**config.mk**
```make
export PLATFORM = asap7
export DESIGN_NAME = bcd_display_counter
export DESIGN_NICKNAME = d
export VERILOG_FILES = /design/src/rtl/bcd_display_pkg.sv /design/src/rtl/bcd_digit_cell.sv /design/src/rtl/bcd_display_counter.sv
export SDC_FILE = /design/constraint.sdc
export NUM_CORES = 1
export LEC_CHECK = 0
export BUFFER_PORTS_ARGS = -buffer_cell BUFx2_ASAP7_75t_R
export CAP_MARGIN = 20
export CORE_ASPECT_RATIO = 0.6
export CORE_MARGIN = 3
export CORE_UTILIZATION = 50
export CORNER = BC
export DETAILED_ROUTE_END_ITERATION = 16
export PLACE_DENSITY = 0.71
export SLEW_MARGIN = 40
export SYNTH_ARGS = -nofsm -noshare
export SYNTH_HDL_FRONTEND = slang
export SYNTH_SLANG_ARGS = --single-unit
export TNS_END_PERCENT = 50
```
**constraint.sdc**
```tcl
# times in ps, capacitances in fF
create_clock -name clk -period 308 [get_ports clk]
set_input_delay 30.8 -clock clk [delete_from_list [all_inputs] [get_ports clk]]
set_output_delay 30.8 -clock clk [all_outputs]
set_load 0.5 [all_outputs]
```
**src/rtl/bcd_display_pkg.sv**
```systemverilog
// Shared constants and BCD helpers for the six-digit display counter.
// Imported by bcd_display_counter and bcd_digit_cell.
package bcd_display_pkg;

    localparam int DIGITS_DEFAULT = 6;

    typedef logic [3:0] bcd_t;

    localparam bcd_t BCD_MAX  = 4'd9;
    localparam bcd_t BCD_ZERO = 4'd0;

    // Out-of-range nibbles (A..F) saturate to 9 so the display never shows a non-decimal digit.
    function automatic bcd_t bcd_clamp(input bcd_t v);
        return (v > BCD_MAX) ? BCD_MAX : v;
    endfunction

endpackage

```
**src/rtl/bcd_digit_cell.sv**
```systemverilog
// One BCD digit of the up/down ripple chain: steps by one when enabled with an incoming carry/borrow
// and reports its own wrap (9->0 up, 0->9 down) to the next digit.
module bcd_digit_cell
    import bcd_display_pkg::*;
(
    input  logic [3:0] cur,
    input  logic       up,
    input  logic       en,
    input  logic       cin,
    output logic [3:0] nxt,
    output logic       cout
);

    logic w_wrap;
    logic w_step;

    assign w_wrap = up ? (cur == BCD_MAX) : (cur == BCD_ZERO);
    assign w_step = en & cin;

    always_comb begin
        nxt = cur;
        if (w_step) begin
            if (up) begin
                nxt = w_wrap ? BCD_ZERO : cur + 4'd1;
            end else begin
                nxt = w_wrap ? BCD_MAX : cur - 4'd1;
            end
        end
    end

    assign cout = w_step & w_wrap;

endmodule

```
**src/rtl/bcd_display_counter.sv**
```systemverilog
// Six-digit BCD up/down event counter feeding the 7-segment decoders; counts on prescaler tick or
// debounced button press, with parallel load. Optional leading-zero blanking: LEADING_ZERO_BLANK_EN.
module bcd_display_counter
    import bcd_display_pkg::*;
#(
    parameter int CLK_HZ       = 50_000_000,
    parameter int TICK_HZ      = 10,
    parameter int DEBOUNCE_CYC = 500_000,
    parameter int DIGITS       = DIGITS_DEFAULT
) (
    input  logic                  clk,
    input  logic                  reset,
    input  logic                  run,
    input  logic                  step_n,
    input  logic                  up,
    input  logic                  load,
    input  logic [4*DIGITS-1:0]   load_val,
    output logic [4*DIGITS-1:0]   digits,
    output logic [DIGITS-1:0]     blank,
    output logic                  carry
);

    localparam int TICK_DIV = CLK_HZ / TICK_HZ;
    localparam int PW       = $clog2(TICK_DIV + 1);
    localparam int DW       = $clog2(DEBOUNCE_CYC + 1);

    localparam logic [PW-1:0] PRESC_LAST = PW'(TICK_DIV - 1);
    localparam logic [DW-1:0] DB_LAST    = DW'(DEBOUNCE_CYC - 1);

    // ---------------- prescaler ----------------
    logic [PW-1:0] r_presc;
    logic          w_tick;

    always_ff @(posedge clk or posedge reset) begin
        if (reset) begin
            r_presc <= '0;
        end else if (!run || (r_presc == PRESC_LAST)) begin
            r_presc <= '0;
        end else begin
            r_presc <= r_presc + PW'(1);
        end
    end

    assign w_tick = run & (r_presc == PRESC_LAST);

    // ---------------- synchroniser + debouncer ----------------
    // Synchroniser and debounced level reset to the released (high) state so that
    // deasserting reset can never look like a press.
    logic [1:0]    r_sync;
    logic          r_db;
    logic          r_db_d;
    logic [DW-1:0] r_db_cnt;
    logic          w_step_pulse;

    always_ff @(posedge clk or posedge reset) begin
        if (reset) begin
            r_sync   <= 2'b11;
            r_db     <= 1'b1;
            r_db_d   <= 1'b1;
            r_db_cnt <= '0;
        end else begin
            r_sync <= {r_sync[0], step_n};
            r_db_d <= r_db;
            if (r_sync[1] == r_db) begin
                r_db_cnt <= '0;
            end else if (r_db_cnt == DB_LAST) begin
                r_db     <= r_sync[1];
                r_db_cnt <= '0;
            end else begin
                r_db_cnt <= r_db_cnt + DW'(1);
            end
        end
    end

    assign w_step_pulse = r_db_d & ~r_db;

    // ---------------- digit chain ----------------
    logic                w_count_evt;
    logic [4*DIGITS-1:0] r_digits;
    logic [4*DIGITS-1:0] w_chain_digits;
    logic [4*DIGITS-1:0] w_load_clamped;
    logic [4*DIGITS-1:0] w_next_digits;
    logic [DIGITS-1:0]   w_cin;
    logic [DIGITS-1:0]   w_cout;
    logic                r_carry;

    // A tick and a press in the same cycle merge into a single count.
    assign w_count_evt = w_tick | w_step_pulse;
    assign w_cin[0]    = 1'b1;

    genvar gi;
    generate
        for (gi = 0; gi < DIGITS; gi++) begin : g_digit
            if (gi > 0) begin : g_chain
                assign w_cin[gi] = w_count_evt & w_cout[gi-1];
            end
            bcd_digit_cell u_cell (
                .cur  (r_digits[4*gi +: 4]),
                .up   (up),
                .en   (w_count_evt),
                .cin  (w_cin[gi]),
                .nxt  (w_chain_digits[4*gi +: 4]),
                .cout (w_cout[gi])
            );
        end
    endgenerate

    always_comb begin
        w_load_clamped = '0;
        for (int i = 0; i < DIGITS; i++) begin
            w_load_clamped[4*i +: 4] = bcd_clamp(load_val[4*i +: 4]);
        end
    end

    assign w_next_digits = load ? w_load_clamped : w_chain_digits;

    always_ff @(posedge clk or posedge reset) begin
        if (reset) begin
            r_digits <= '0;
            r_carry  <= 1'b0;
        end else begin
            r_digits <= w_next_digits;
            r_carry  <= ~load & w_cout[DIGITS-1];
        end
    end

    assign digits = r_digits;
    assign carry  = r_carry;

    // ---------------- blanking ----------------
`ifdef LEADING_ZERO_BLANK_EN
    localparam logic [DIGITS-1:0] BLANK_RST = {{(DIGITS-1){1'b1}}, 1'b0};

    logic [DIGITS-1:0] w_blank_nxt;
    logic [DIGITS-1:0] r_blank;
    logic              w_upper_zero;

    // Scan from the most significant digit down; digit 0 is always shown.
    always_comb begin
        w_blank_nxt  = '0;
        w_upper_zero = 1'b1;
        for (int i = DIGITS - 1; i >= 1; i--) begin
            w_upper_zero   = w_upper_zero & (w_next_digits[4*i +: 4] == BCD_ZERO);
            w_blank_nxt[i] = w_upper_zero;
        end
    end

    always_ff @(posedge clk or posedge reset) begin
        if (reset) begin
            r_blank <= BLANK_RST;
        end else begin
            r_blank <= w_blank_nxt;
        end
    end

    assign blank = r_blank;
`else
    assign blank = '0;
`endif

endmodule
```
**asap7_excerpts/config.mk**
```make
# From asap7/config.mk (excerpt)
# A value set with ?= is a default, which the design's own settings replace.
export DONT_USE_CELLS          = *x1p*_ASAP7* *xp*_ASAP7*
export DONT_USE_CELLS          += SDF* ICG*
export IO_PLACER_H             ?= M4
export IO_PLACER_V             ?= M5
export MIN_ROUTING_LAYER       ?= M2
export MIN_CLK_ROUTING_LAYER   ?= M4
export MAX_ROUTING_LAYER       ?= M7
```
**asap7_excerpts/tech.lef**
```lef
# From asap7/lef/asap7_tech_1x_201209.lef (excerpt)
LAYER M1
  TYPE ROUTING ;
  DIRECTION VERTICAL ;
  PITCH 0.036 ;
  WIDTH 0.018 ;
END M1
LAYER M2
  TYPE ROUTING ;
  DIRECTION HORIZONTAL ;
  WIDTH 0.018 ;
  PITCH 0.045 0.036 ;
END M2
LAYER M3
  TYPE ROUTING ;
  DIRECTION VERTICAL ;
  PITCH 0.036 ;
  WIDTH 0.018 ;
END M3
LAYER M4
  TYPE ROUTING ;
  DIRECTION HORIZONTAL ;
  PITCH 0.048 ;
  WIDTH 0.024 ;
END M4
LAYER M5
  TYPE ROUTING ;
  DIRECTION VERTICAL ;
  PITCH 0.048 ;
  WIDTH 0.024 ;
END M5
LAYER M6
  TYPE ROUTING ;
  DIRECTION HORIZONTAL ;
  PITCH 0.064 ;
  WIDTH 0.032 ;
END M6
LAYER M7
  TYPE ROUTING ;
  DIRECTION VERTICAL ;
  PITCH 0.064 ;
  WIDTH 0.032 ;
  TYPE ROUTING ;
  DIRECTION VERTICAL ;
END M7
# From asap7/lef/asap7sc7p5t_28_R_1x_220121a.lef (excerpt)
SITE asap7sc7p5t
  CLASS CORE ;
  SIZE 0.054 BY 0.270 ;
END asap7sc7p5t
```
**asap7_excerpts/setRC.tcl**
```tcl
# From asap7/setRC.tcl (excerpt)
# kohm/um and fF/um, for estimates until the routed wires are extracted.
set_layer_rc -layer M2 -resistance 4.62311E-02 -capacitance 1.84542E-01
set_layer_rc -layer M3 -resistance 3.63251E-02 -capacitance 1.53955E-01
set_layer_rc -layer M4 -resistance 2.03083E-02 -capacitance 1.89434E-01
set_layer_rc -layer M5 -resistance 1.93005E-02 -capacitance 1.71593E-01
set_layer_rc -layer M6 -resistance 1.18619E-02 -capacitance 1.76146E-01
set_layer_rc -layer M7 -resistance 1.25311E-02 -capacitance 1.47030E-01
set_wire_rc -signal -resistance 3.23151E-02 -capacitance 1.73323E-01
set_wire_rc -clock -resistance 5.13971E-02 -capacitance 1.44549E-01
```
**asap7_excerpts/cells.lib**
```liberty
/* Parts of the Liberty data used for synthesis and timing (excerpt, values as in the source). It
   holds, for a selection of cell families, the type with the most total area after synthesis of run
   1. Some cells of the worst setup path after layout of run 1 are included. Some of that path's
   arcs have their delay table, with only the index points near the path's slews and loads. All
   files have the units and conditions of the first. Everything else is left out. */
/* asap7/lib/NLDM/asap7sc7p5t_OA_RVT_FF_nldm_211120.lib.gz */
library (asap7sc7p5t_OA_RVT_FF_nldm_211120) {
  delay_model : table_lookup;
  capacitive_load_unit (1,ff);
  leakage_power_unit : "1pW";
  time_unit : "1ps";
  voltage_unit : "1V";
  input_threshold_pct_fall : 50;
  input_threshold_pct_rise : 50;
  nom_temperature : 0;
  nom_voltage : 0.77;
  output_threshold_pct_fall : 50;
  output_threshold_pct_rise : 50;
  slew_lower_threshold_pct_fall : 10;
  slew_lower_threshold_pct_rise : 10;
  slew_upper_threshold_pct_fall : 90;
  slew_upper_threshold_pct_rise : 90;
  operating_conditions (PVT_0P77V_0C) {
    process : 1;
    temperature : 0;
    voltage : 0.77;
  }
  cell (OA21x2_ASAP7_75t_R) {
    area : 0.10206;
    leakage_power () {
      value : 118.393;
    }
    pin (Y) {
      direction : output;
      function : "(A1 * B) + (A2 * B)";
    }
    pin (A1) {
      direction : input;
      capacitance : 0.618357;
    }
    pin (A2) {
      direction : input;
      capacitance : 0.64849;
    }
    pin (B) {
      direction : input;
      capacitance : 0.636321;
    }
  }
}
/* asap7/lib/NLDM/asap7sc7p5t_SIMPLE_RVT_FF_nldm_211120.lib.gz */
library (asap7sc7p5t_SIMPLE_RVT_FF_nldm_250407) {
  lu_table_template (delay_template_7x7) {
    variable_1 : input_net_transition;
    variable_2 : total_output_net_capacitance;
  }
  cell (AND2x4_ASAP7_75t_R) {
    area : 0.1458;
    pin (Y) {
      direction : output;
      function : "(A * B)";
      timing () {
        related_pin : "B";
        timing_sense : positive_unate;
        timing_type : combinational;
        cell_rise (delay_template_7x7) {
          index_1 ("5, 10, 20");
          index_2 ("2.88, 5.76");
          values ( \
            "14.0492, 16.5452", \
            "15.5063, 17.9984", \
            "18.0845, 20.5913" \
          );
        }
      }
    }
    pin (A) {
      direction : input;
      capacitance : 1.12829;
    }
    pin (B) {
      direction : input;
      capacitance : 1.0873;
    }
  }
  cell (AND3x1_ASAP7_75t_R) {
    area : 0.08748;
    cell_leakage_power : 64.4823;
    leakage_power () {
      value : 64.4823;
    }
    pin (Y) {
      direction : output;
      function : "(A * B * C)";
    }
    pin (A) {
      direction : input;
      capacitance : 0.653322;
    }
    pin (B) {
      direction : input;
      capacitance : 0.612447;
    }
    pin (C) {
      direction : input;
      capacitance : 0.645417;
    }
  }
  cell (NAND2x1_ASAP7_75t_R) {
    area : 0.08748;
    cell_leakage_power : 73.0228;
    leakage_power () {
      value : 73.0228;
    }
    pin (Y) {
      direction : output;
      function : "(!A) + (!B)";
    }
    pin (A) {
      direction : input;
      capacitance : 1.07898;
    }
    pin (B) {
      direction : input;
      capacitance : 1.08055;
    }
  }
  cell (OR3x1_ASAP7_75t_R) {
    area : 0.08748;
    cell_leakage_power : 72.8067;
    leakage_power () {
      value : 72.8067;
    }
    pin (Y) {
      direction : output;
      function : "(A) + (B) + (C)";
    }
    pin (A) {
      direction : input;
      capacitance : 0.653695;
    }
    pin (B) {
      direction : input;
      capacitance : 0.613187;
    }
    pin (C) {
      direction : input;
      capacitance : 0.646268;
    }
  }
  cell (OR4x1_ASAP7_75t_R) {
    area : 0.10206;
    pin (Y) {
      direction : output;
      function : "(A) + (B) + (C) + (D)";
      timing () {
        related_pin : "D";
        timing_sense : positive_unate;
        timing_type : combinational;
        cell_fall (delay_template_7x7) {
          index_1 ("20, 40");
          index_2 ("1.44, 2.88, 5.76");
          values ( \
            "30.6621, 35.3639, 43.2724", \
            "33.0999, 37.8695, 45.8455" \
          );
        }
      }
    }
    pin (A) {
      direction : input;
      capacitance : 0.65693;
    }
    pin (B) {
      direction : input;
      capacitance : 0.613645;
    }
    pin (C) {
      direction : input;
      capacitance : 0.612334;
    }
    pin (D) {
      direction : input;
      capacitance : 0.630443;
    }
  }
  cell (OR5x1_ASAP7_75t_R) {
    area : 0.11664;
    pin (Y) {
      direction : output;
      function : "(A) + (B) + (C) + (D) + (E)";
      timing () {
        related_pin : "A";
        timing_sense : positive_unate;
        timing_type : combinational;
        cell_fall (delay_template_7x7) {
          index_1 ("20, 40");
          index_2 ("1.44, 2.88, 5.76, 11.52");
          values ( \
            "31.511, 36.6507, 45.1517, 59.8698", \
            "36.5633, 41.723, 50.2192, 64.9971" \
          );
        }
      }
      timing () {
        related_pin : "D";
        timing_sense : positive_unate;
        timing_type : combinational;
        cell_fall (delay_template_7x7) {
          index_1 ("20, 40, 80");
          index_2 ("2.88, 5.76");
          values ( \
            "41.9195, 50.4247", \
            "44.7668, 53.2798", \
            "48.8743, 57.6098" \
          );
        }
      }
      timing () {
        related_pin : "E";
        timing_sense : positive_unate;
        timing_type : combinational;
        cell_fall (delay_template_7x7) {
          index_1 ("20, 40");
          index_2 ("0.72, 1.44, 2.88, 5.76");
          values ( \
            "33.7983, 36.968, 42.1233, 50.6051", \
            "36.176, 39.3605, 44.5211, 53.0345" \
          );
        }
      }
    }
    pin (A) {
      direction : input;
      capacitance : 0.56734;
    }
    pin (B) {
      direction : input;
      capacitance : 0.522478;
    }
    pin (C) {
      direction : input;
      capacitance : 0.520474;
    }
    pin (D) {
      direction : input;
      capacitance : 0.52088;
    }
    pin (E) {
      direction : input;
      capacitance : 0.561649;
    }
  }
  cell (XOR2x2_ASAP7_75t_R) {
    area : 0.16038;
    pin (Y) {
      direction : output;
      function : "(A * !B) + (!A * B)";
      timing () {
        related_pin : "B";
        timing_sense : non_unate;
        timing_type : combinational;
        cell_rise (delay_template_7x7) {
          index_1 ("10, 20, 40");
          index_2 ("1.44, 2.88, 5.76");
          values ( \
            "25.3921, 28.0178, 32.4869", \
            "28.3523, 30.9757, 35.4471", \
            "32.7811, 35.3928, 39.8584" \
          );
        }
      }
    }
    pin (A) {
      direction : input;
      capacitance : 0.995826;
    }
    pin (B) {
      direction : input;
      capacitance : 1.08174;
    }
  }
}
/* asap7/lib/NLDM/asap7sc7p5t_SEQ_RVT_FF_nldm_220123.lib */
library (asap7sc7p5t_SEQ_RVT_FF_nldm_220123) {
  lu_table_template (delay_template_7x7) {
    variable_1 : input_net_transition;
    variable_2 : total_output_net_capacitance;
  }
  cell (DFFASRHQNx1_ASAP7_75t_R) {
    area : 0.37908;
    leakage_power () {
      value : 190.671;
    }
    pin (QN) {
      direction : output;
      function : "IQN";
      timing () {
        related_pin : "CLK";
        timing_sense : non_unate;
        timing_type : rising_edge;
        cell_fall (delay_template_7x7) {
          index_1 ("5, 10, 20, 40");
          index_2 ("1.44, 2.88, 5.76");
          values ( \
            "40.4407, 46.7566, 56.3899", \
            "41.9779, 48.2945, 57.9249", \
            "44.7739, 51.0991, 60.73", \
            "48.9207, 55.2367, 64.8754" \
          );
        }
      }
    }
    pin (CLK) {
      direction : input;
      capacitance : 0.503152;
    }
    pin (D) {
      direction : input;
      capacitance : 0.623429;
    }
    pin (RESETN) {
      direction : input;
      capacitance : 0.802909;
    }
    pin (SETN) {
      direction : input;
      capacitance : 1.16446;
    }
    ff (IQN,IQNN) {
      clear : "!SETN";
      clocked_on : "CLK";
      next_state : "!D";
      preset : "!RESETN";
    }
  }
}
```
* Word-level counts from Yosys, hierarchy flattened
Cells that the tools add are included. W data, S select, Z words.
Operators by class: add/subtract/negate cells 14, order comparisons 6, equality and inequality tests 9, multiplexer cells 40, bitwise logic cells 23, reductions and logical operators 15
Operators with widths (number):
- $mux W4 | 30
- $mux W19 | 2
- $add A4 B1 Y4 const B | 6
- $eq A4 B4 Y1 const B | 6
- $gt A4 B4 Y1 const B | 6
- $logic_not A4 Y1 | 6
- $mux W24 | 1
- $sub A4 B1 Y4 const B | 6
- $add A23 B1 Y23 const B | 1
- $eq A23 B23 Y1 const B | 1
- $mux W23 | 1
- $add A19 B1 Y19 const B | 1
- $and A1 B1 Y1 | 19
- $eq A19 B19 Y1 const B | 1
- $reduce_bool A2 Y1 | 6
- $mux W1 | 6
- $not A1 Y1 | 3
- $reduce_and A2 Y1 | 1
- $eq A1 B1 Y1 | 1
- $logic_not A1 Y1 | 1
- $logic_or A1 B1 Y1 | 1
- $or A1 B1 Y1 | 1
Storage, ports and cells: register bits after elaboration 71, logic and storage cells 119

* Depth between registers and ports, before layout
Gate-level depths: netlist of run 1.
depth after elaboration 20, mapped depth 8

* Modules after synthesis
Synthesis of run 1 repeated with hierarchy kept, for this count alone.
Second synthesis, totals: cell total of the unflattened synthesis 555, area total of the unflattened synthesis 73.804 um2
By module, submodules not included:
- bcd_display_counter | times used 1, cells each 351, area each 52.984 um2, sequential area each 26.915 um2
- bcd_digit_cell | times used 6, cells each 34, area each 3.470 um2, sequential area each 0.000 um2

* Worst setup path after synthesis of run 1
No wires, ideal clock.
kind flip-flop to flip-flop, start reg r_db_cnt[0], end reg r_db_cnt[18], setup time 14.6 ps, data arrival time 255.1 ps, required time 293.4 ps, path slack 38.3 ps, stages on the path, launching flop included 7, cells stage by stage DFFASRHQNx1 OR5x1 OR5x1 OR4x1 OR5x1 XOR2x2 AND2x4
Between the ends: cells in the longest elaborated chain, start to end 3, elaborated cells on any way between the ends 4
RTL lines:
- start, declared | line bcd_display_counter.sv:52 | logic [DW-1:0] r_db_cnt;
- start signal, assigned | line bcd_display_counter.sv:70 | r_db_cnt <= r_db_cnt + DW'(1);
- $add A19 B1 Y19 or $eq A19 B19 Y1 (tied branches) | line bcd_display_counter.sv:70, bcd_display_counter.sv:66
- $mux W19 (*) | line bcd_display_counter.sv:66 | end else if (r_db_cnt == DB_LAST) begin
- $mux W19 (*) | line bcd_display_counter.sv:64 | if (r_sync[1] == r_db) begin
Mark *: on every way between the ends. The rest lies on a longest branch, timed or not. A chain may end at the register's enable or synchronous reset.

* Worst setup path after layout of run 1
Same ends and word-level chain as after synthesis.

* Use of the excerpt's cells after synthesis of run 1
Instances and area:
- DFFASRHQNx1 | number 71, total area 26.915 um2
- NAND2x1 | number 47, total area 4.112 um2
- OA21x2 | number 36, total area 3.674 um2
- OR3x1 | number 42, total area 3.674 um2
- AND3x1 | number 40, total area 3.499 um2
- XOR2x2 | number 8, total area 1.283 um2
- OR5x1 | number 9, total area 1.050 um2
- OR4x1 | number 10, total area 1.021 um2
- AND2x4 | number 2, total area 0.292 um2
- types not in the excerpt (30) | number 280, total area 26.390 um2
- total | number 545, total area 71.909 um2

* Slew, load and delay along the final worst setup path of run 1
Extracted parasitics: loads include the wires, and delays are computed at the effective capacitance, not at the whole load.
Start of the path: kind flip-flop to flip-flop, clock arrival at the launching flip-flop 47.6 ps
Arcs:
- DFFASRHQNx1 | pins CLK to QN, transitions rise to fall, input wire delay 0.0 ps, slew at the input 18.8 ps, load 4.52 fF, cell delay 56.1 ps
- OR5x1 | pins A to Y, transitions fall to fall, input wire delay 0.4 ps, slew at the input 36.7 ps, load 4.58 fF, cell delay 45.7 ps
- OR5x1 | pins D to Y, transitions fall to fall, input wire delay 0.3 ps, slew at the input 32.7 ps, load 3.95 fF, cell delay 46.7 ps
- OR4x1 | pins D to Y, transitions fall to fall, input wire delay 0.3 ps, slew at the input 29.3 ps, load 4.58 fF, cell delay 41.0 ps
- OR5x1 | pins E to Y, transitions fall to fall, input wire delay 0.5 ps, slew at the input 31.0 ps, load 1.92 fF, cell delay 39.9 ps
- XOR2x2 | pins B to Y, transitions fall to rise, input wire delay 0.2 ps, slew at the input 18.5 ps, load 1.15 fF, cell delay 27.3 ps
- AND2x4 | pins B to Y, transitions rise to rise, input wire delay 0.1 ps, slew at the input 8.1 ps, load 0.67 fF, cell delay 13.0 ps
End of the path: data arrival time 319.1 ps, required time 341.9 ps, path slack 22.8 ps

==> metrics.csv, run 1 <==
metric;value;unit
setup_ws;22.76;ps
drv_cap;0;
holdBufCountCts;6;
period_minus_slack;285.2;ps
area_growth;12.83;%
synth_area_leaders;DFFASRHQNx1 (37%), NAND2x1 (5.7%), OA21x2 (5.1%);
r2r_end;r_db_cnt[18];
setup_viol;0;
whs;5.438;ps
ys_seq_area_share;37.43;%
slew_headroom;56.57;%
fill_cells;744;
hold_path_depth;3;
nets;691;
fin_crit_sh;92.61;%
hpwl;1.211;mm
grt_pass1_wl;2.505;mm
postCtsSetupBuffers;0;
m4_length;199;microns
status;complete, no violations;
cts_made_buffers;9;
layout-drive-gt1-share;30.93;%
grt_max_degree;41;
syn-cell-area;71.91;sq um
crit_path_end_kind;register;
yosys.area_share.adder;0;%
irDropWorstVdd;2.975;mV
ys_warn_count;1;
pwr_density_cell;9573;mW/mm^2
seqCellArea;26.91;sq um
clkLatencyLatePin;47;ps
layout.cells.non_filler;732;
dieArea;328.4;sq um
r2r_setup_slack;23;ps
setup_tns;0;ps
rsz0062_at_grt;false;
wl_per_cell;2.193;microns
synth_compound_area_share;20.62;%
hold_class;in2reg;
h-tree-depth;3;
whs_endpoint;r_sync[0];
synth_xor_area_share;5.150;%
post-place-ws;28.83;ps
worst_pin_slew;139.0;ps
gr-total-overflow;0;
synth_top_area_share;37.43;%
gp_congestion;0.5637;
antennaDiodeCount;0;
skew;3.284;ps
clk_pin_slew_worst_paths;19;ps
drt_iter0_drc;175;
synth_ff_type;DFFASRHQNx1;
drt-m2-wl;657;microns
clock_path_buffers;2;
num_io_pins;61;
r2r_start;r_db_cnt[0];
fmax;3506;MHz
crit_arrival;319;ps
chipWidth;21.48;microns
ys_seq_elements;71;
required;342;ps
via_count;5622;
design.core.area;137.6;sq um
post-route-drc-count;0;
initial_utilization;52.26;%
finish.utilization;58.96;%
synth_top_area_cell;DFFASRHQNx1;
startpoint;r_db_cnt[0];
r2r_cells;6;
worstSetupPathType;reg2reg;
track_usage;5.863;%
async_reset_ff_share;100.0;%
hold_violations;0;
root_buffer;BUFx4;
yosys.area_share.simple;29.97;%
synth_comb_area_leader;simple AND/OR/NAND/NOR gates;
place_inst;710;
rows;33;
viasPerCell;7.680;
clock_sinks;71;
tritoncts;done;
numPortBuffers;54;
die_h;15.29;microns
start_kind;register;
ant_nets;0;
slew_violations;0;
worst-path-max-fanout;6;
wl_m3;695;microns
routed_wl;1.605;mm
dr.pass1.iters;4;
ctsResizeCount;0;
syn_area_per_cell;0.1319;sq um
multi_input_area;40.08;sq um
p_leak;40.34;nW
holdCritStartpoint;step_n;
ys_types;39;
netlist_instances;545;
grt_pass1_vias;4845;
layer usage:
metal / global-route usage [%] / vias to the layer above / share of wire, %
M1: - / 2076 / -
M2: 14.67 / 3093 / 41
M3: 10.02 / 407 / 43
M4: 2.582 / 46 / 12
M5: 1.463 / 0 / 3.4
M6: 0 / 0 / 0
M7: 0 / - / 0
worst max-delay path, cell delays in order (launching register included):
cell and delay (ps):
DFFASRHQNx1 56, OR5x1 46, OR5x1 47, OR4x1 41
OR5x1 40, XOR2x2 27, AND2x4 13
synth_stat cells (3+ instances only):
| cell | count |
|---|---|
| DFFASRHQNx1 | 71 |
| INVx1 | 47 |
| NAND2x1 | 47 |
| OR3x1 | 42 |
| AND3x1 | 40 |
| BUFx2 | 38 |
| OA21x2 | 36 |
| AO21x1 | 32 |
| NOR2x1 | 23 |
| AND4x1 | 19 |
| OAI21x1 | 18 |
| AND2x2 | 16 |
| OA211x2 | 16 |
| XNOR2x2 | 14 |
| OR2x2 | 11 |
| OR4x1 | 10 |
| AO32x1 | 9 |
| AOI21x1 | 9 |
| OR5x1 | 9 |
| XOR2x2 | 8 |
| AO31x2 | 3 |
| OR2x4 | 3 |
| OR4x2 | 3 |
cell type report:
class / count / area share (%)
timing repair buffer: 68 / 6.325
sequential: 71 / 33.17
inverter: 47 / 2.552
clock buffer: 12 / 1.599
tie: 77 / 4.151
tap: 66 / 2.372
clock inverter: 4 / 0.4313
multi-input combinational: 387 / 49.40
state kept, by name (all words and copies together) (netlist names):
signal,cells
r_db_cnt,19
r_db,1
r_sync,2
carry,1
r_presc,23
digits,24
r_db_d,1
power breakdown:
group	leakage [nW]	switching, mW	internal (mW)
Clock	1.26	0.133	0.108
Combinational	31.5	0.120	0.130
Sequential	7.58	0.0375	0.248
cell usage in the layout, fill, tap and decap left out, types with 10 or more instances in the layout:
master,count
OA211x2,16
DFFASRHQNx1,71
OR2x2,11
AND4x1,19
OR3x1,42
OR4x1,10
AND2x2,16
NAND2x1,47
XNOR2x2,14
OA21x2,36
INVx1,46
OAI21x1,18
BUFx2,62
TIEHIx1,71
AND3x1,40
NOR2x1,23
AO21x1,32
cell families after synthesis:
group | after synthesis
AOI/OAI and AO/OA | 132
xor gates and xnor gates | 23
buffers and inverters | 85
DFF | 71
other | 2
and+or+nand+nor | 232
stage by stage:
stage	instance area [sq um]	power [mW]
floorplan	75.19	0.4973
global placement	79.05	0.5361
detailed placement	79.05	0.5392
CTS	81.14	0.7790
global route	81.14	0.8045
finish	81.14	0.7768
worst max path at each step:
| stage | endpoint | slack (ps) | cells after the start |
|---|---|---|---|
| 6_report | r_db_cnt[18] | 23 | 6 |
| 3_5_place_dp | r_db_cnt[18] | 29 | 6 |
| 2_1_floorplan | r_db_cnt[18] | 38 | 6 |
| 3_3_place_gp | r_db_cnt[18] | 32 | 6 |
| 5_1_grt | r_db_cnt[18] | 18 | 6 |
| 4_1_cts | r_db_cnt[18] | 25 | 6 |
No activity file was read; power rests on OpenSTA's default activity.
==> inputs of run 2 (changes only) <==
--- a/config.mk
+++ b/config.mk
@@ -8,11 +8,10 @@
 export BUFFER_PORTS_ARGS = -buffer_cell BUFx2_ASAP7_75t_R
 export CAP_MARGIN = 20
 export CORE_ASPECT_RATIO = 0.6
-export CORE_MARGIN = 3
-export CORE_UTILIZATION = 50
+export CORE_UTILIZATION = 45
 export CORNER = BC
 export DETAILED_ROUTE_END_ITERATION = 16
-export PLACE_DENSITY = 0.71
+export PLACE_DENSITY = 0.66
 export SLEW_MARGIN = 40
 export SYNTH_ARGS = -nofsm -noshare
 export SYNTH_HDL_FRONTEND = slang
==> run 2 against run 1 <==
Net effect: critical path type unchanged; global-route usage rose by 2.5 points; critical path depth stayed put; setup slack better by 2.8 ps; sequential share of layout area fell by 0.17 points; routed wire length fell by 7.0%; final area grew 0.52%; worst hold slack lost 2.2 ps; via count is 0.43% lower; non-clock buffer count down 1; highest routed layer unchanged.
==> metrics.csv, run 2 (synthesis gave the netlist of run 1 again) <==
metric;value;unit;change
status;complete, no violations;;
irDropWorstVdd;2.903;mV;-2.4%
worst_pin_slew;149.5;ps;+10.55 ps
via_count;5598;;-0.43%
setup_viol;0;;unchanged
design.core.area;153.6;sq um;+12%
area_growth;13.42;%;
hold_class;in2reg;;
worst-path-max-fanout;6;;unchanged
die_h;11.79;microns;-23%
initial_utilization;46.82;%;-5.4 points
clock_sinks;71;;unchanged
numPortBuffers;54;;unchanged
mostFrequentLayoutCells;DFFASRHQNx1 (71), TIEHIx1 (71), BUFx2 (60), NAND2x1 (47), INVx1 (46);;
clock_path_buffers;2;;unchanged
p_leak;40.72;nW;+0.93%
num_io_pins;61;;unchanged
pwr_density_cell;10010;mW/mm^2;+4.6%
cts_made_buffers;9;;unchanged
place_area;79.08;sq um;about the same
setup_tns;0;ps;unchanged
crit_path_frequent_cell;OR5x1;;
chipWidth;18.32;microns;-15%
drt_iter0_drc;145;;-17%
crit_path_end_kind;register;;
period_minus_slack;282.4;ps;-2.795 ps
cp_slowest_cell;DFFASRHQNx1;;
crit_arrival;317;ps;-2 ps
postCtsSetupBuffers;0;;unchanged
wl_per_cell;2.031;microns;-7.4%
layout-drive-gt1-share;30.83;%;-0.10 points
crit_family;simple AND/OR/NAND/NOR gates;;
finish.utilization;53.10;%;-5.9 points
grt_max_degree;42;;+2.4%
hold_violations;0;;unchanged
clk_pin_slew_worst_paths;19;ps;about the same
holdBufCountCts;6;;unchanged
rows;35;;+6.1%
clkLatencyLatePin;48;ps;about the same
slew_violations;0;;unchanged
fin_crit_sh;91.70;%;-0.91 points
power;0.8167;mW;+5.1%
post-route-drc-count;0;;unchanged
antennaDiodeCount;0;;unchanged
h-tree-depth;3;;unchanged
ant_nets;0;;unchanged
dr.pass1.iters;4;;unchanged
cpPeakStageDelay;55;ps;about the same
largest_reg_flops;24;;unchanged
ctsResizeCount;0;;unchanged
grt_pass1_wl;2.388;mm;-4.7%
viasPerCell;7.616;;-0.83%
worstSetupPathType;reg2reg;;
hpwl;1.117;mm;-7.7%
routed_wl;1.493;mm;-7.0%
fin_area;81.56;sq um;+0.52%
root_buffer;BUFx4;;
path_cells;OR5x1 > OR5x1 > OR4x1 > OR5x1 > XOR2x2 > AND2x4;;
fill_cells;813;;+9.3%
skew;3.795;ps;+0.5108 ps
start_kind;register;;
track_usage;8.341;%;+2.5 points
path_buf_inv;0;;unchanged
required;342;ps;about the same
r2r_setup_slack;26;ps;+3 ps
rsz0062_at_grt;false;;
nets;690;;-0.14%
dieArea;216.0;sq um;-34%
fmax;3541;MHz;+0.99%
drv_cap;0;;unchanged
gp_congestion;0.5550;;-1.5%
grt_pass1_vias;4877;;+0.66%
slew_headroom;53.28;%;-3.3 points
gr-total-overflow;0;;unchanged
tritoncts;done;;
## run 2: changes by cell type in the layout (fill, tap and decap cells not counted)
cell    previous run  this run
INVx4              2         0
BUFx3              7         6
BUFx12             1         3
BUFx2             62        60
INVx3              1         2
BUFx8              0         1
## run 2: area by class of cell
type                       count  area, sq um  area share, %
tie                           77        3.368          4.129
tap                           70        2.041          2.503
multi-input combinational    387        40.08          49.14
clock inverter                 3       0.2479         0.3039
sequential                    71        26.91          33.00
inverter                      47        2.070          2.538
clock buffer                  13        1.793          2.199
timing repair buffer          67        5.045          6.185
## run 2: path summary, 6_finish.rpt
path	start	to	cells past startpoint
setup reg to reg	r_db_cnt[0]	r_db_cnt[18]	6
hold reg to reg	r_sync[0]	r_sync[1]	1
min in group asynchronous	reset	r_db_cnt[1]	2
hold / removal	load_val[19]	digits[18]	3
setup / recovery	r_db_cnt[0]	r_db_cnt[18]	6
max in group asynchronous	reset	r_presc[7]	3
## run 2: layer usage
layer  vias to the layer above  track usage, %  routed length [microns]
M1                        2074               -                        -
M6                           0               0                        0
M2                        3076           22.06                      637
M5                           0           1.720                       35
M3                         399           14.80                      659
M7                           -               0                        0
M4                          49           2.381                      161
## run 2: power by group
group	switching (mW)	internal (mW)
combinational	0.117	0.130
clock	0.127	0.155
sequential	0.0386	0.249
total	0.283	0.533
## run 2: per-stage QoR
step | setup WS (ps) | std cells | hold WS (ps)
detailed placement | 27.68 | 713 | 31.99
global route | 17.88 | 735 | 2.704
floorplan | 38.31 | 620 | 20.83
CTS | 25.01 | 735 | 2.839
finish | 25.56 | 735 | 3.256
global placement | 31.96 | 713 | 31.43
## run 2: worst register-to-register path: cells and delay by family (launching register included)
family | cells | stage delay, ps
xor gates and xnor gates | 1 | 27
DFF | 1 | 55
and+or+nand+nor | 5 | 188
==> inputs of run 3 (changes only) <==
--- a/config.mk
+++ b/config.mk
@@ -15,5 +15,7 @@
 export SLEW_MARGIN = 40
 export SYNTH_ARGS = -nofsm -noshare
 export SYNTH_HDL_FRONTEND = slang
+export SYNTH_HIERARCHICAL = 1
+export SYNTH_MINIMUM_KEEP_SIZE = 0
 export SYNTH_SLANG_ARGS = --single-unit
 export TNS_END_PERCENT = 50
==> run 3 against run 2 <==
Net effect: the run now ends with negative setup slack unresolved; final area up 11%; total power shrank 15%; synthesized cell count up 1.8%; sequential share of layout area fell by 3.3 points; routed wire length grew 1.1%; maximum frequency down 47%; clock power down 12%; clock skew grew 1.1 ps; largest cell class unchanged.
==> metrics.csv, run 3 <==
metric;value;unit;change
h-tree-depth;3;;unchanged
initial_utilization;46.10;%;-0.71 points
grt_pass1_vias;5342;;+9.5%
synth_top_area_share;36.47;%;-0.96 points
setup.worst_path.end;digits[23];;
die_h;11.92;microns;+1.1%
cts_made_buffers;9;;unchanged
status;complete, but fails checks;;
layout.cells.non_filler;829;;+13%
syn_area_per_cell;0.1330;sq um;+0.79%
fin_crit_sh;173.8;%;+82 points
antennaDiodeCount;0;;unchanged
routed_wl;1.510;mm;+1.1%
fin_area;90.48;sq um;+11%
grt_pass1_wl;2.498;mm;+4.6%
seqCellArea;26.91;sq um;unchanged
synthTopCellsByCount;INVx1 (72), DFFASRHQNx1 (71), AO21x1 (46), NAND2x1 (41), AND3x1 (35);;
synth_ff_type;DFFASRHQNx1;;
design.core.area;160.1;sq um;+4.2%
slew_headroom;52.14;%;-1.1 points
violations;negative setup slack;;
tritoncts;done;;
slew_violations;0;;unchanged
crit_family;compound AO/OA/AOI/OAI gates;;
startpoint;r_presc[20];;
area_growth;22.60;%;
rows;36;;+2.9%
ant_nets;0;;unchanged
dieArea;220.9;sq um;+2.3%
r2r_setup_slack;-227;ps;-253 ps
ys_types;37;;-5.1%
irDropWorstVdd;3.193;mV;+10%
m4_length;165;microns;+2.5%
start_kind;register;;
skew;4.917;ps;+1.122 ps
drt_iter0_drc;213;;+47%
wl_m3;683;microns;+3.6%
dr.pass1.iters;4;;unchanged
largest_reg_flops;24;;unchanged
drv_cap;0;;unchanged
multi_input_area;40.37;sq um;+0.73%
pwr_density_cell;7708;mW/mm^2;-23%
num_io_pins;61;;unchanged
syn-cell-area;73.80;sq um;+2.6%
async_reset_ff_share;100.0;%;unchanged
viasPerCell;7.175;;-5.8%
place_inst;791;;+11%
hpwl;1.117;mm;about the same
gp_congestion;0.5426;;-2.2%
mostFrequentLayoutCells;BUFx3 (74), TIEHIx1 (73), BUFx2 (72), DFFASRHQNx1 (71), INVx1 (70);;
crit_arrival;581;ps;+264 ps
power;0.6975;mW;-15%
track_usage;8.556;%;+0.21 points
r2r_cells;29;;+23
layout-drive-gt1-share;40.16;%;+9.3 points
cp.depth;29;;+23
post-route-drc-count;0;;unchanged
ys_seq_elements;71;;unchanged
final_common_cell;BUFx3;;
worstSetupPathType;reg2reg;;
synth_top_area_cell;DFFASRHQNx1;;
clkLatencyLatePin;50;ps;+2 ps
root_buffer;BUFx4;;
gr-total-overflow;0;;unchanged
period_minus_slack;535.4;ps;+252.9 ps
hold_class;in2reg;;
synth_most_common_cell;INVx1;;
clock_path_buffers;2;;unchanged
required;353;ps;+11 ps
clock_sinks;71;;unchanged
rsz0062_at_grt;true;;
grt_max_degree;35;;-17%
ys_warn_count;38;;+37
worst-path-max-fanout;4;;-2
r2r_start;r_presc[20];;
drt-m2-wl;628;microns;-1.4%
path_buf_inv;0;;unchanged
fmax;1868;MHz;-47%
r2r_end;digits[23];;
netlist_instances;555;;+1.8%
nets;782;;+13%
chipWidth;18.53;microns;+1.2%
via_count;5948;;+6.3%
ys_seq_area_share;36.47;%;-0.96 points
fill_cells;865;;+6.4%
setup_viol;17;;+17
cp_slowest_cell;DFFASRHQNx1;;
worst_pin_slew;153.1;ps;+3.623 ps
cpPeakStageDelay;44;ps;-11 ps
p_leak;49.18;nW;+21%
setup_ws;-227.4;ps;-252.9 ps
synth_area_leaders;DFFASRHQNx1 (36%), AO21x1 (5.5%), NAND2x1 (4.9%);;
holdCritStartpoint;load_val[21];;
hold_violations;0;;unchanged
clk_pin_slew_worst_paths;21;ps;+2 ps
crit_path_end_kind;register;;
numPortBuffers;54;;unchanged
place_area;86.27;sq um;+9.1%
wl_per_cell;1.821;microns;-10%
## run 3: cell types whose count changed after synthesis, sizes merged, moves of 9 or more
| cell | previous run | this run |
|---|---|---|
| OR3 | 44 | 13 |
| INV | 47 | 72 |
| AO22 | 1 | 22 |
| AO21 | 32 | 46 |
| AND2 | 18 | 29 |
| AND4 | 19 | 8 |
| AO221 | 1 | 12 |
| OA21 | 36 | 26 |
| AO32 | 9 | 0 |
| OA211 | 16 | 25 |
## run 3: worst min-delay path, delay by kind of cell
family,cells,cell delay (ps)
AO/OA/AOI/OAI,1,12
buffers and inverters,1,11
AND/OR/NAND/NOR,1,10
## run 3: how the worst min path moves through the flow
| stage | depth (start not counted) | slack [ps] | end |
|---|---|---|---|
| floorplan | 0 | 21 | r_sync[0] |
| global placement | 1 | 31 | r_sync[1] |
| detailed placement | 1 | 31 | r_sync[1] |
| CTS | 3 | 0.7 | digits[21] |
| global route | 3 | 0.1 | digits[2] |
| finish | 3 | 2 | digits[21] |
## run 3: per-stage QoR
stage	utilization, %	worst slack [ps]	hold WS (ps)	setup TNS, ps
floorplan	-	-283.2	20.83	-3003
global placement	53.89	-218.5	31.41	-2187
detailed placement	53.89	-224.0	31.46	-2249
CTS	56.48	-225.8	0.6615	-2301
global route	56.52	-242.5	0.1178	-2524
finish	56.52	-227.4	1.571	-2303
## run 3: area by class of cell
cell class / count / share of cell area, %
clock buffers: 9 / 1.015
well taps: 72 / 2.320
clock inverters: 7 / 1.531
multi-input cells: 370 / 44.62
inverters: 72 / 3.513
tie cells: 79 / 3.819
flip-flops and latches: 71 / 29.75
repair buffers: 149 / 13.44
## run 3: report_power, final
part	total (mW)	switching, mW	internal (mW)
clock	0.248	0.158	0.0899
sequential	0.244	0.00610	0.238
combinational	0.206	0.105	0.101
## run 3: layer usage
| metal | up-vias | part of all wire (%) | global-route usage (%) |
|---|---|---|---|
| M1 | 2274 | - | - |
| M2 | 3235 | 42 | 21.74 |
| M3 | 392 | 45 | 15.55 |
| M4 | 47 | 11 | 2.758 |
| M5 | 0 | 2.2 | 1.933 |
| M6 | 0 | 0 | 0 |
| M7 | - | 0 | 0 |
## run 3: kinds of logic (layout without fill, tap and decap cells)
group	Yosys count	in the layout	synth area share (%)
buf+inv	112	237	9.700
xor+xnor	13	13	2.825
other cells	2	79	0.1185
compound gates	156	156	24.73
simple gates	201	201	26.16
flops	71	71	36.47
## run 3: timing repair
item / CTS / global route
pin swaps: 5 / 6
hold endpoints to repair: 27 / 1
setup buffers: 5 / 2
setup endpoints to repair: 17 / 20
resized for setup: 6 / 3
hold buffers: 17 / 1
